[config.mk]
export PLATFORM = asap7
export DESIGN_NAME = sipo_frame_rx
export DESIGN_NICKNAME = d
export VERILOG_FILES = /design/src/rtl/sipo_pkg.sv /design/src/rtl/sipo_shift_core.sv /design/src/rtl/sipo_frame_rx.sv
export SDC_FILE = /design/constraint.sdc
export NUM_CORES = 1
export LEC_CHECK = 0
export ABC_AREA = 0
export BUFFER_PORTS_ARGS = -buffer_cell BUFx2_ASAP7_75t_R
export CAP_MARGIN = 40
export CORE_MARGIN = 1
export CORE_UTILIZATION = 50
export CORNER = BC
export CTS_CLUSTER_SIZE = 10
export DETAILED_ROUTE_END_ITERATION = 7
export PLACE_DENSITY = 0.68
export SLEW_MARGIN = 10
export SYNTH_ARGS = -nofsm -noshare
export SYNTH_HDL_FRONTEND = slang
export SYNTH_HIERARCHICAL = 1
export SYNTH_MINIMUM_KEEP_SIZE = 0
export SYNTH_SLANG_ARGS = --single-unit
[constraint.sdc]
# times in ps, capacitances in fF
create_clock -name sys_clk -period 240 [get_ports sys_clk]
set_clock_uncertainty 15 [all_clocks]
set_input_delay 60 -clock sys_clk [delete_from_list [all_inputs] [get_ports sys_clk]]
set_output_delay 60 -clock sys_clk [all_outputs]
set_load 5 [all_outputs]
[src/rtl/sipo_pkg.sv]
// Shared types and sizing helpers for the serial-in frame receiver.
// Parity bit is present only when SIPO_FRAME_PARITY_EN is defined.
package sipo_pkg;

  typedef enum logic {
    IDLE  = 1'b0,
    SHIFT = 1'b1
  } sipo_state_e;

`ifdef SIPO_FRAME_PARITY_EN
  localparam int PARITY_BITS = 1;
`else
  localparam int PARITY_BITS = 0;
`endif

  function automatic int frame_width(input int cmd_w, input int data_w, input int parity);
    return cmd_w + data_w + parity;
  endfunction

  function automatic int cnt_width(input int frame_w);
    return $clog2(frame_w + 1);
  endfunction

endpackage

[src/rtl/sipo_shift_core.sv]
// Bit-serial shifter: counts FRAME_W bits, strobes done with the assembled word,
// and flags an abort when the enable drops mid-frame.
module sipo_shift_core
  import sipo_pkg::*;
#(
  parameter int FRAME_W   = 32,
  parameter int LSB_FIRST = 1,
  parameter int CNT_W     = cnt_width(FRAME_W)
) (
  input  logic               sys_clk,
  input  logic               rst,
  input  logic               din,
  input  logic               en_sipo,
  output logic [FRAME_W-1:0] frame,
  output logic               done,
  output logic               abort
);

  sipo_state_e        state, state_nxt;
  logic [CNT_W-1:0]   cnt, cnt_nxt;
  logic [FRAME_W-1:0] sreg, sreg_nxt, shifted;
  logic               abort_nxt;

  always_ff @(posedge sys_clk or posedge rst) begin
    if (rst) begin
      state <= IDLE;
      cnt   <= '0;
      sreg  <= '0;
      abort <= 1'b0;
    end else begin
      state <= state_nxt;
      cnt   <= cnt_nxt;
      sreg  <= sreg_nxt;
      abort <= abort_nxt;
    end
  end

  // Completed word is taken from the shift input so the top can register it
  // on the same edge that samples the last bit.
  always_comb begin
    state_nxt = state;
    cnt_nxt   = cnt;
    sreg_nxt  = sreg;
    abort_nxt = 1'b0;
    done      = 1'b0;
    shifted   = (LSB_FIRST != 0) ? {din, sreg[FRAME_W-1:1]} : {sreg[FRAME_W-2:0], din};
    frame     = shifted;
    unique case (state)
      IDLE: begin
        if (en_sipo) begin
          state_nxt = SHIFT;
          cnt_nxt   = CNT_W'(1);
          sreg_nxt  = shifted;
        end
      end
      SHIFT: begin
        if (!en_sipo) begin
          state_nxt = IDLE;
          cnt_nxt   = '0;
          sreg_nxt  = '0;
          abort_nxt = 1'b1;
        end else if (cnt == CNT_W'(FRAME_W - 1)) begin
          state_nxt = IDLE;
          cnt_nxt   = '0;
          sreg_nxt  = '0;
          done      = 1'b1;
        end else begin
          cnt_nxt  = cnt + CNT_W'(1);
          sreg_nxt = shifted;
        end
      end
      default: state_nxt = IDLE;
    endcase
  end

endmodule

[src/rtl/sipo_frame_rx.sv]
// Serial frame receiver: shift core plus a one-deep held-frame register with
// valid/ready handshake, overrun and abort pulses. Optional parity: SIPO_FRAME_PARITY_EN.
module sipo_frame_rx
  import sipo_pkg::*;
#(
  parameter int CMD_W     = 8,
  parameter int DATA_W    = 24,
  parameter int LSB_FIRST = 1
) (
  input  logic              sys_clk,
  input  logic              rst,
  input  logic              din,
  input  logic              en_sipo,
  input  logic              frame_ready,
  output logic [CMD_W-1:0]  cmd,
  output logic [DATA_W-1:0] data,
  output logic              frame_valid,
  output logic              overrun,
  output logic              abort,
  output logic              parity_err
);

  localparam int FRAME_W  = frame_width(CMD_W, DATA_W, PARITY_BITS);
  // Parity trails the body, so it lands at the top when LSB-first, bottom otherwise.
  localparam int BODY_LSB = (LSB_FIRST != 0) ? 0 : PARITY_BITS;

  logic [FRAME_W-1:0] frame;
  logic               done;
  logic [CMD_W-1:0]   cmd_in;
  logic [DATA_W-1:0]  data_in;
  logic               load;

  sipo_shift_core #(
    .FRAME_W   (FRAME_W),
    .LSB_FIRST (LSB_FIRST)
  ) u_core (
    .sys_clk (sys_clk),
    .rst     (rst),
    .din     (din),
    .en_sipo (en_sipo),
    .frame   (frame),
    .done    (done),
    .abort   (abort)
  );

  assign data_in = frame[BODY_LSB +: DATA_W];
  assign cmd_in  = frame[BODY_LSB + DATA_W +: CMD_W];
  assign load    = done && (!frame_valid || frame_ready);

  always_ff @(posedge sys_clk or posedge rst) begin
    if (rst) begin
      cmd         <= '0;
      data        <= '0;
      frame_valid <= 1'b0;
      overrun     <= 1'b0;
    end else begin
      overrun <= done && !load;
      if (load) begin
        cmd         <= cmd_in;
        data        <= data_in;
        frame_valid <= 1'b1;
      end else if (!done && frame_valid && frame_ready) begin
        frame_valid <= 1'b0;
      end
    end
  end

`ifdef SIPO_FRAME_PARITY_EN
  localparam int PAR_IDX = (LSB_FIRST != 0) ? FRAME_W - 1 : 0;

  always_ff @(posedge sys_clk or posedge rst) begin
    if (rst)       parity_err <= 1'b0;
    else if (load) parity_err <= frame[PAR_IDX] ^ (^{cmd_in, data_in});
  end
`else
  assign parity_err = 1'b0;
`endif

endmodule

# After elaboration in Yosys (flattened, before gate mapping)
# Index checks and enable logic that the tools add are counted.
[totals]
word_cells = 40
regBits = 74
input_bits = 5
[op_classes]
mux = 19
n_addsub = 1
bitwise_logic = 1
n_eq_ne = 2
reduce_logical = 9
[ops]
columns = ["cell", "count"]
rows = [
  ["2-to-1 mux 32 bit", 3],
  ["one-hot mux 32 bit (2 select lines)", 1],
  ["2-to-1 mux 6 bit", 3],
  ["one-hot mux 6 bit (2 select lines)", 1],
  ["2-to-1 mux 1 bit", 10],
  ["adder 6 x 1 -> 6 bit (second input constant)", 1],
  ["equality test 6 x 5 -> 1 bit (second input constant)", 1],
  ["logical AND 1 bit", 4],
  ["zero test 1 bit", 3],
  ["inequality test 2 bit (second input constant)", 1],
  ["one-hot mux 1 bit (2 select lines)", 1],
  ["nonzero test 2 bit", 1],
  ["logical OR 1 bit", 1],
  ["NOT 1 bit", 1],
]

# Depth between registers and ports, before layout
# Gate-level depths: netlist of run 1.
[logic_depth]
depth_word = 9
depth_mapped = 9
depth_no_buf = 6

# By module
# Netlist of run 1, hierarchy kept.
[by_module_without_submodules]
columns = ["mod", "cells_per_inst", "area_each_um2", "seq_area_each_um2", "instances"]
rows = [
  ["sipo_shift_core", 160, 25.092, 14.784, 1],
  ["sipo_frame_rx", 147, 22.249, 12.889, 1],
]

# Worst setup path after synthesis of run 1
# OpenSTA, ideal clock, no wires.
[synth_timing]
kind = "input-to-reg"
startpoint = "input en_sipo"
endpoint = "register cmd[6]"
path_buffers = 4
arrival_ps = 204.2
required_ps = 210.4
path_slack_ps = 6.1
stages = 8
setup_ps = 14.6
cell_sequence = "BUFx2 -> BUFx2 -> AND4x1 -> OAI21x1 -> BUFx6f -> BUFx12f -> NAND2x1 -> OA21x2"
[synth_via]
elab_chain_len = 3
[synth_rtl]
columns = ["element", "line_no", "source"]
rows = [
  ["start: declaration", "sipo_frame_rx.sv:13", "input logic en_sipo,"],
  ["2-to-1 mux 1 bit", "sipo_shift_core.sv:57", "if (!en_sipo) begin"],
  ["2-to-1 mux 1 bit", "sipo_shift_core.sv:48", "unique case (state)"],
  ["net done", "sipo_frame_rx.sv:28", "logic done;"],
  ["logical AND 1 bit", "sipo_frame_rx.sv:48", "assign load = done && (!frame_valid || frame_ready);"],
  ["end signal: assignment", "sipo_frame_rx.sv:59", "cmd <= cmd_in;"],
  ["end: declaration", "sipo_frame_rx.sv:15", "output logic [CMD_W-1:0] cmd,"],
]
# The timed path passes the listed nets, and every way through them passes these cells.
# A chain may end at the register's enable or synchronous reset.

# Worst setup path after layout of run 1
[layout_timing]
startpoint = "register u_core.cnt[4]"
endpoint = "register data[14]"
[layout_via]
elab_chain_len = 5
[layout_rtl]
columns = ["element", "line_no", "source"]
rows = [
  ["start: declaration", "sipo_shift_core.sv:20", "logic [CNT_W-1:0] cnt, cnt_nxt;"],
  ["start signal: assignment", "sipo_shift_core.sv:32", "cnt <= cnt_nxt;"],
  ["equality test 6 x 5 -> 1 bit", "sipo_shift_core.sv:62", "end else if (cnt == CNT_W'(FRAME_W - 1)) begin"],
  ["2-to-1 mux 1 bit", "sipo_shift_core.sv:62", ""],
  ["2-to-1 mux 1 bit", "sipo_shift_core.sv:57", ""],
  ["2-to-1 mux 1 bit", "sipo_shift_core.sv:48", ""],
  ["net done", "sipo_frame_rx.sv:28", ""],
  ["logical AND 1 bit", "sipo_frame_rx.sv:48", ""],
  ["end signal: assignment", "sipo_frame_rx.sv:60", "data <= data_in;"],
  ["end: declaration", "sipo_frame_rx.sv:16", "output logic [DATA_W-1:0] data,"],
]
# The timed path passes the listed nets, and every way through them passes these cells.

==> summary.txt, run 1 <==
Clock network
  • Clock Sinks: 73
  • Latest clock arrival within the worst-skew pair: ~46 ps
  • Clock Tree Buf Depth: 2
  • CTS Hold Bufs: 0
  • Post CTS Setup Buffer Count: 0
  • Root buffer cell: BUFx2
  • Post-cts resize count: 0
  • Clock slew at reported path FFs: 26 ps
  • Htree depth: 3
  • CTS tree: done
  • Num CTS Buffers: 9

Drt
  • Via count: 2975
  • Top Layer Used: M5
  • # DRC: 0
  • Drt wl/cell: approximately 1.5 um
  • Detailed Routing Iterations Pass 1: 4
  • Wire length on M4: approximately 65 um
  • WL M3: 375 um
  • WL M2: approximately 290 um
  • WL final: between 700 and 800 um
  • Routed Antenna Nets: 0
  • 1st-iter DRT viols: 76
  • Via/cell ratio: 6.022

Yosys
  • Top_reg_cell synth: DFFASRHQNx1
  • Post-Syn Area: around 47 um^2
  • Commonest cells in the netlist: 74 x INVx1, 73 x DFFASRHQNx1, 35 x NAND2x1, 33 x AO32x1, 33 x OA21x2
  • Post-synth ARST share: 100.0%
  • Yosys warns: 33
  • Sequential area share after synthesis: 58.45%
  • Avg Cell Area, Syn: approximately 0.15 um^2
  • Post-synthesis cell count: a little over 300
  • Most common cell in the synthesized netlist: INVx1
  • Synth top area share: roughly 58%
  • Ranking of synthesized cells by area: DFFASRHQNx1 58%, AO32x1 8.1%, OA21x2 7.1%
  • Yosys cell types: 23
  • Leading area contributor after synthesis: DFFASRHQNx1
  • Seq cells post-synth: 73

Cells and area
  • Layout cell share with drive strength beyond 1: around 29%
  • Fillcell total: between 500 and 600
  • Area occupied by multi-input gates: 13.69 um^2
  • NumNets Final: between 400 and 500
  • Ant. Diodes: 0
  • Final Util: ~61%
  • Storage element area: between 20 and 30 um^2
  • P&R area growth vs syn: 17.68%

Setup path
  • Buf/Inv on CP: 2
  • Setup crit start kind: flop
  • Crit path cell chain: OR5x1 > INVx1 > AND4x1 > OAI21x1 > BUFx6f > NAND2x1 > OA21x2
  • Critical path endpoint category: flop
  • WS Path Type: flop to flop
  • Worst EP required: 259 ps
  • CP max-delay cell: DFFASRHQNx1
  • Data arrival, critical path: approximately 250 ps
  • Crit path max-delay family: simple AND/OR/NAND/NOR gates
  • CP peak stage delay: around 46 ps
  • Crit-path max FO: 30

Min path
  • Tightest Hold Check Type: input port to flop

Power
  • Worst IR drop on VDD: 5.048 mV
  • Pwr dens: approximately 13000 mW/mm^2
  • Total leakage power: 29.91 nW

Place
  • HPWL after detailed placement: between 400 and 500 um
  • Count of input and output buffers: 39
  • Routability cong.: 0.5255

Timing
  • Final slew viol count: 0
  • RSZ-0062 raised after global routing: no
  • Final setup viols: 0
  • Part of the cycle the worst path needs: between 90% and 100%
  • Worst slew margin: 71.60%
  • Max Clock Freq: between 4 and 5 GHz
  • Fin crit period: roughly 230 ps
  • Setup TNS: 0 ps
  • Fin. Hold Viols: 0
  • Worst slew pin tran: 90.87 ps

Global routing
  • Largest net degree at the start of global routing: 40
  • Vias in the first global route: around 2700
  • Total congestion overflow: 0
  • All-layer global routing usage: 7.164%
  • First-pass GRT wire length: 1266 um

Floorplan
  • Core Rows: 35
  • Die area: 137.6 um^2
  • Horiz. Die Dim: 11.73 um
  • Core region area: around 91 um^2
  • Initial core utilization: approximately 52%
  • Ports: 41
  • Die Span Y: 11.73 um

Run
  • MaxCap Viol Count: 0

Status
  • Outcome: finished, final reports clean
[stage by stage]
step	cells	power [W]	hold WS (ps)	instance area [um^2]	setup WS, ps
2_1_floorplan	378	0.0003873	30.78	50.45	6.110
3_3_place_gp	478	0.0003937	33.01	53.98	16.38
4_1_cts	494	0.0007029	11.12	55.71	10.63
3_5_place_dp	478	0.0003943	32.13	53.98	14.19
6_report	494	0.0006997	12.02	55.71	8.966
5_1_grt	494	0.0007216	9.672	55.71	3.791
[final timing paths]
kind	from	end	slack, ps	depth (start not counted)
max	u_core/cnt[4]$_DFFE_PP0P_	data[14]$_DFFE_PP0P_	9	7
min	din	cmd[7]$_DFFE_PP0P_	12	2
max reg2reg	u_core/cnt[4]$_DFFE_PP0P_	data[14]$_DFFE_PP0P_	9	7
min reg2reg	u_core/sreg[23]$_DFFE_PP0P_	u_core/sreg[22]$_DFFE_PP0P_	33	2
max in group asynchronous	rst	u_core/sreg[5]$_DFFE_PP0P_	159	3
min in group asynchronous	rst	data[7]$_DFFE_PP0P_	22	3
[state kept, by name, summed over array words and instances, names as in the netlist]
signal / cells
u_core/abort: 1
u_core/cnt: 6
u_core/sreg: 31
u_core/state: 1
frame_valid: 1
data: 24
overrun: 1
cmd: 8
[report_power, final]
group,internal [W],leakage [nW],switching [W]
Combinational,0.0000153,20.2,0.0000417
Sequential,0.000325,8.34,0.00000229
Clock,0.000155,1.34,0.000161
[metal layers]
metal / track usage, % / vias up
M3: 13.63 / 161
M7: 0 / -
M2: 16.99 / 1656
M6: 0 / 0
M1: - / 1123
M4: 2.087 / 35
M5: 2.708 / 0
[cells in the final DEF (no fill, tap or decap), types with 2 or more instances in the layout]
cell,netlist,routed
INVx1,74,74
DFFASRHQNx1,73,73
TIEHIx1,2,73
BUFx2,11,49
NAND2x1,35,35
OA21x2,33,33
AO32x1,33,33
AND2x2,18,18
BUFx3,2,11
OAI21x1,4,4
NOR2x1,2,2
BUFx8,0,2
BUFx12,0,2
BUFx6f,5,2
XNOR2x2,2,2
OAI22x1,2,2
[worst reg2reg max path, delay by kind of cell, from the launching register on]
family	cells	stage delay [ps]
AOI/OAI and AO/OA	2	34
DFF	1	46
and+or+nand+nor	3	91
buffers and inverters	2	35
[cell type report]
| class | instances | share of cell area [%] |
|---|---|---|
| Inverter | 74 | 5.810 |
| Clock inverter | 2 | 0.3402 |
| Tap cell | 70 | 3.664 |
| Tie cell | 74 | 5.810 |
| Multi-Input combinational cell | 135 | 24.57 |
| Sequential cell | 73 | 49.67 |
| Timing Repair Buffer | 52 | 7.354 |
| Clock buffer | 14 | 2.774 |
[kinds of logic (layout without fill, tap and decap cells)]
family	Yosys count	count (layout)	synth area share, %
buf+inv	96	142	12.35
xor+xnor	2	2	0.6775
other cells	3	74	0.2772
flops	73	73	58.45
compound gates	72	72	16.85
simple gates	61	61	11.40
Power figures use the tool's default switching activity.
==> run 2: changes to the inputs <==
Settings changed: CAP_MARGIN 40 to unset, CTS_BUF_LIST set to BUFx16f_ASAP7_75t_R.
==> run 2 against run 1 <==
  * Via count about the same
  * Sequential share of layout area decreased by 1.4 points
  * Global-route usage about the same
  * Final cell count did not move
  * Clock power grew 76%
  * Highest routed layer unchanged
  * Largest power group is now the clock network
  * Sequential power grew 2%
  * Core utilization increased by 1.8 points
  * Design area increased by 2.9%
==> summary.txt, run 2 (synthesized netlist as in run 1, its figures left out) <==
Cells and area
  • Layout cell share with drive strength beyond 1: between 20% and 30%
  • Ant. Diodes: 0
  • Max reg flops: 31
  • Final Instance Area: 57.33 um^2
  • Most frequent cells in the layout: 75 x INVx1, 73 x DFFASRHQNx1, 73 x TIEHIx1
  • P&R area growth vs syn: 21.10%
  • Post-Layout Cell Count: a little under 500
  • Biggest regs: u_core/sreg: 31 flops, data: 24 flops, cmd: 8 flops
  • NumNets Final: 424
  • Largest register by flop count: u_core/sreg
  • Commonest non-fill, non-tap cell in the layout: INVx1

Floorplan
  • Initial core utilization: just over 50%
  • Die area: between 100 and 150 um^2
  • Ports: between 40 and 50
  • Core region area: around 90 um^2
  • Horiz. Die Dim: ~12 um
  • Core Rows: 35
  • Die Span Y: about 12 um

Drt
  • Detailed Routing Iterations Pass 1: 3
  • Routed Antenna Nets: 0
  • Via count: between 2000 and 3000
  • Drt wl/cell: around 1.5 um
  • # DRC: 0
  • WL final: around 760 um
  • 1st-iter DRT viols: 65
  • Via/cell ratio: 6.020

Timing
  • Part of the cycle the worst path needs: between 90% and 100%
  • Worst slew margin: 70.97%
  • Worst slew pin tran: just over 90 ps
  • Final slew viol count: 0
  • Final setup viols: 0
  • Fin crit period: roughly 230 ps
  • Max Clock Freq: 4.299 GHz
  • Setup TNS: 0 ps
  • Final worst setup slack: ~7.4 ps
  • Fin. Hold Viols: 0
  • RSZ-0062 raised after global routing: no

Clock network
  • Post-cts resize count: 0
  • Clock Sinks: 73
  • CTS tree: done
  • Post CTS Setup Buffer Count: 0
  • Latest clock arrival within the worst-skew pair: roughly 37 ps
  • Clock slew at reported path FFs: 8 ps
  • Num CTS Buffers: 9
  • Root buffer cell: BUFx16f
  • Clock Tree Buf Depth: 2
  • Htree depth: 3
  • CTS Hold Bufs: 0

Place
  • Count of input and output buffers: 39
  • Place WS: ~14 ps
  • Placed cell count: 478
  • DP Area: 53.98 um^2
  • HPWL after detailed placement: 499.9 um
  • Routability cong.: ~0.53

Setup path
  • Critical path endpoint category: flop
  • Data arrival, critical path: 238 ps
  • R2R depth: 7
  • WS Path Type: flop to flop
  • Setup crit start kind: flop
  • Worst EP required: around 250 ps
  • Crit-path max FO: 30

Min path
  • Hold path cells: 2
  • Tightest Hold Check Type: input port to flop

Power
  • Internal: ~0.00070 W
  • Comb power frac: 6.0%
  • Switching share of power: 26.20%
  • P_sw: 0.0002472 W
  • Worst IR drop on VDD: approximately 8 mV
  • Seq pwr share: between 30% and 40%
  • Pwr dens: approximately 16000 mW/mm^2
  • Tot Pwr: roughly 0.00094 W
  • Total leakage power: 31.79 nW
  • Clock power share: around three fifths

Global routing
  • Total congestion overflow: 0
  • Largest net degree at the start of global routing: 40
  • All-layer global routing usage: 7.211%
  • Vias in the first global route: 2715
  • First-pass GRT wire length: 1284 um

Run
  • MaxCap Viol Count: 0

Status
  • Outcome: finished, final reports clean
[run 2: final cells by class]
| cell class | count | area (um^2) |
|---|---|---|
| multi-input combinational | 135 | 13.69 |
| clock buffer | 9 | 2.887 |
| tie | 74 | 3.237 |
| fill | 488 | 34.02 |
| timing repair buffer | 52 | 4.097 |
| inverter | 74 | 3.237 |
| clock inverter | 7 | 0.4666 |
| tap | 70 | 2.041 |
| sequential | 73 | 27.67 |
[run 2: worst max-delay path, stage by stage (launching register included)]
cell,delay (ps)
DFFASRHQNx1,41
OR5x1,42
INVx1,9
AND4x1,29
OAI21x1,17
BUFx6f,25
NAND2x1,14
OA21x2,17
[run 2: power by group through the flow]
| stage | Clock (W) | Combinational, W | Sequential, W |
|---|---|---|---|
| after floorplan | 0 | 0.0000485 | 0.000339 |
| after global placement | 0 | 0.0000561 | 0.000338 |
| after detailed placement | 0 | 0.0000566 | 0.000338 |
| after CTS | 0.000559 | 0.0000567 | 0.000332 |
| after global routing | 0.000573 | 0.0000608 | 0.000332 |
| final | 0.000555 | 0.0000570 | 0.000332 |
[run 2: metal layers]
metal	vias to the layer above	global-route usage, %	wire length, um
M4	33	1.999	64
M1	1123	-	-
M2	1647	16.93	295
M6	0	0	0
M3	171	14.08	374
M5	0	2.526	24
M7	-	0	0
[run 2: worst paths after layout]
kind | start | endpoint | slack (ps)
max | u_core/cnt[4]$_DFFE_PP0P_ | cmd[0]$_DFFE_PP0P_ | 7
min | din | cmd[7]$_DFFE_PP0P_ | 26
max reg2reg | u_core/cnt[4]$_DFFE_PP0P_ | cmd[0]$_DFFE_PP0P_ | 7
min reg2reg | data[16]$_DFFE_PP0P_ | data[16]$_DFFE_PP0P_ | 33
max in group asynchronous | rst | u_core/sreg[4]$_DFFE_PP0P_ | 146
min in group asynchronous | rst | data[7]$_DFFE_PP0P_ | 36
[run 2: metrics by stage]
step	utilization (%)	hold WS (ps)
2_1_floorplan	-	30.78
3_3_place_gp	59.09	33.01
3_5_place_dp	59.09	32.13
4_1_cts	62.76	26.01
5_1_grt	62.76	24.74
6_report	62.76	25.90
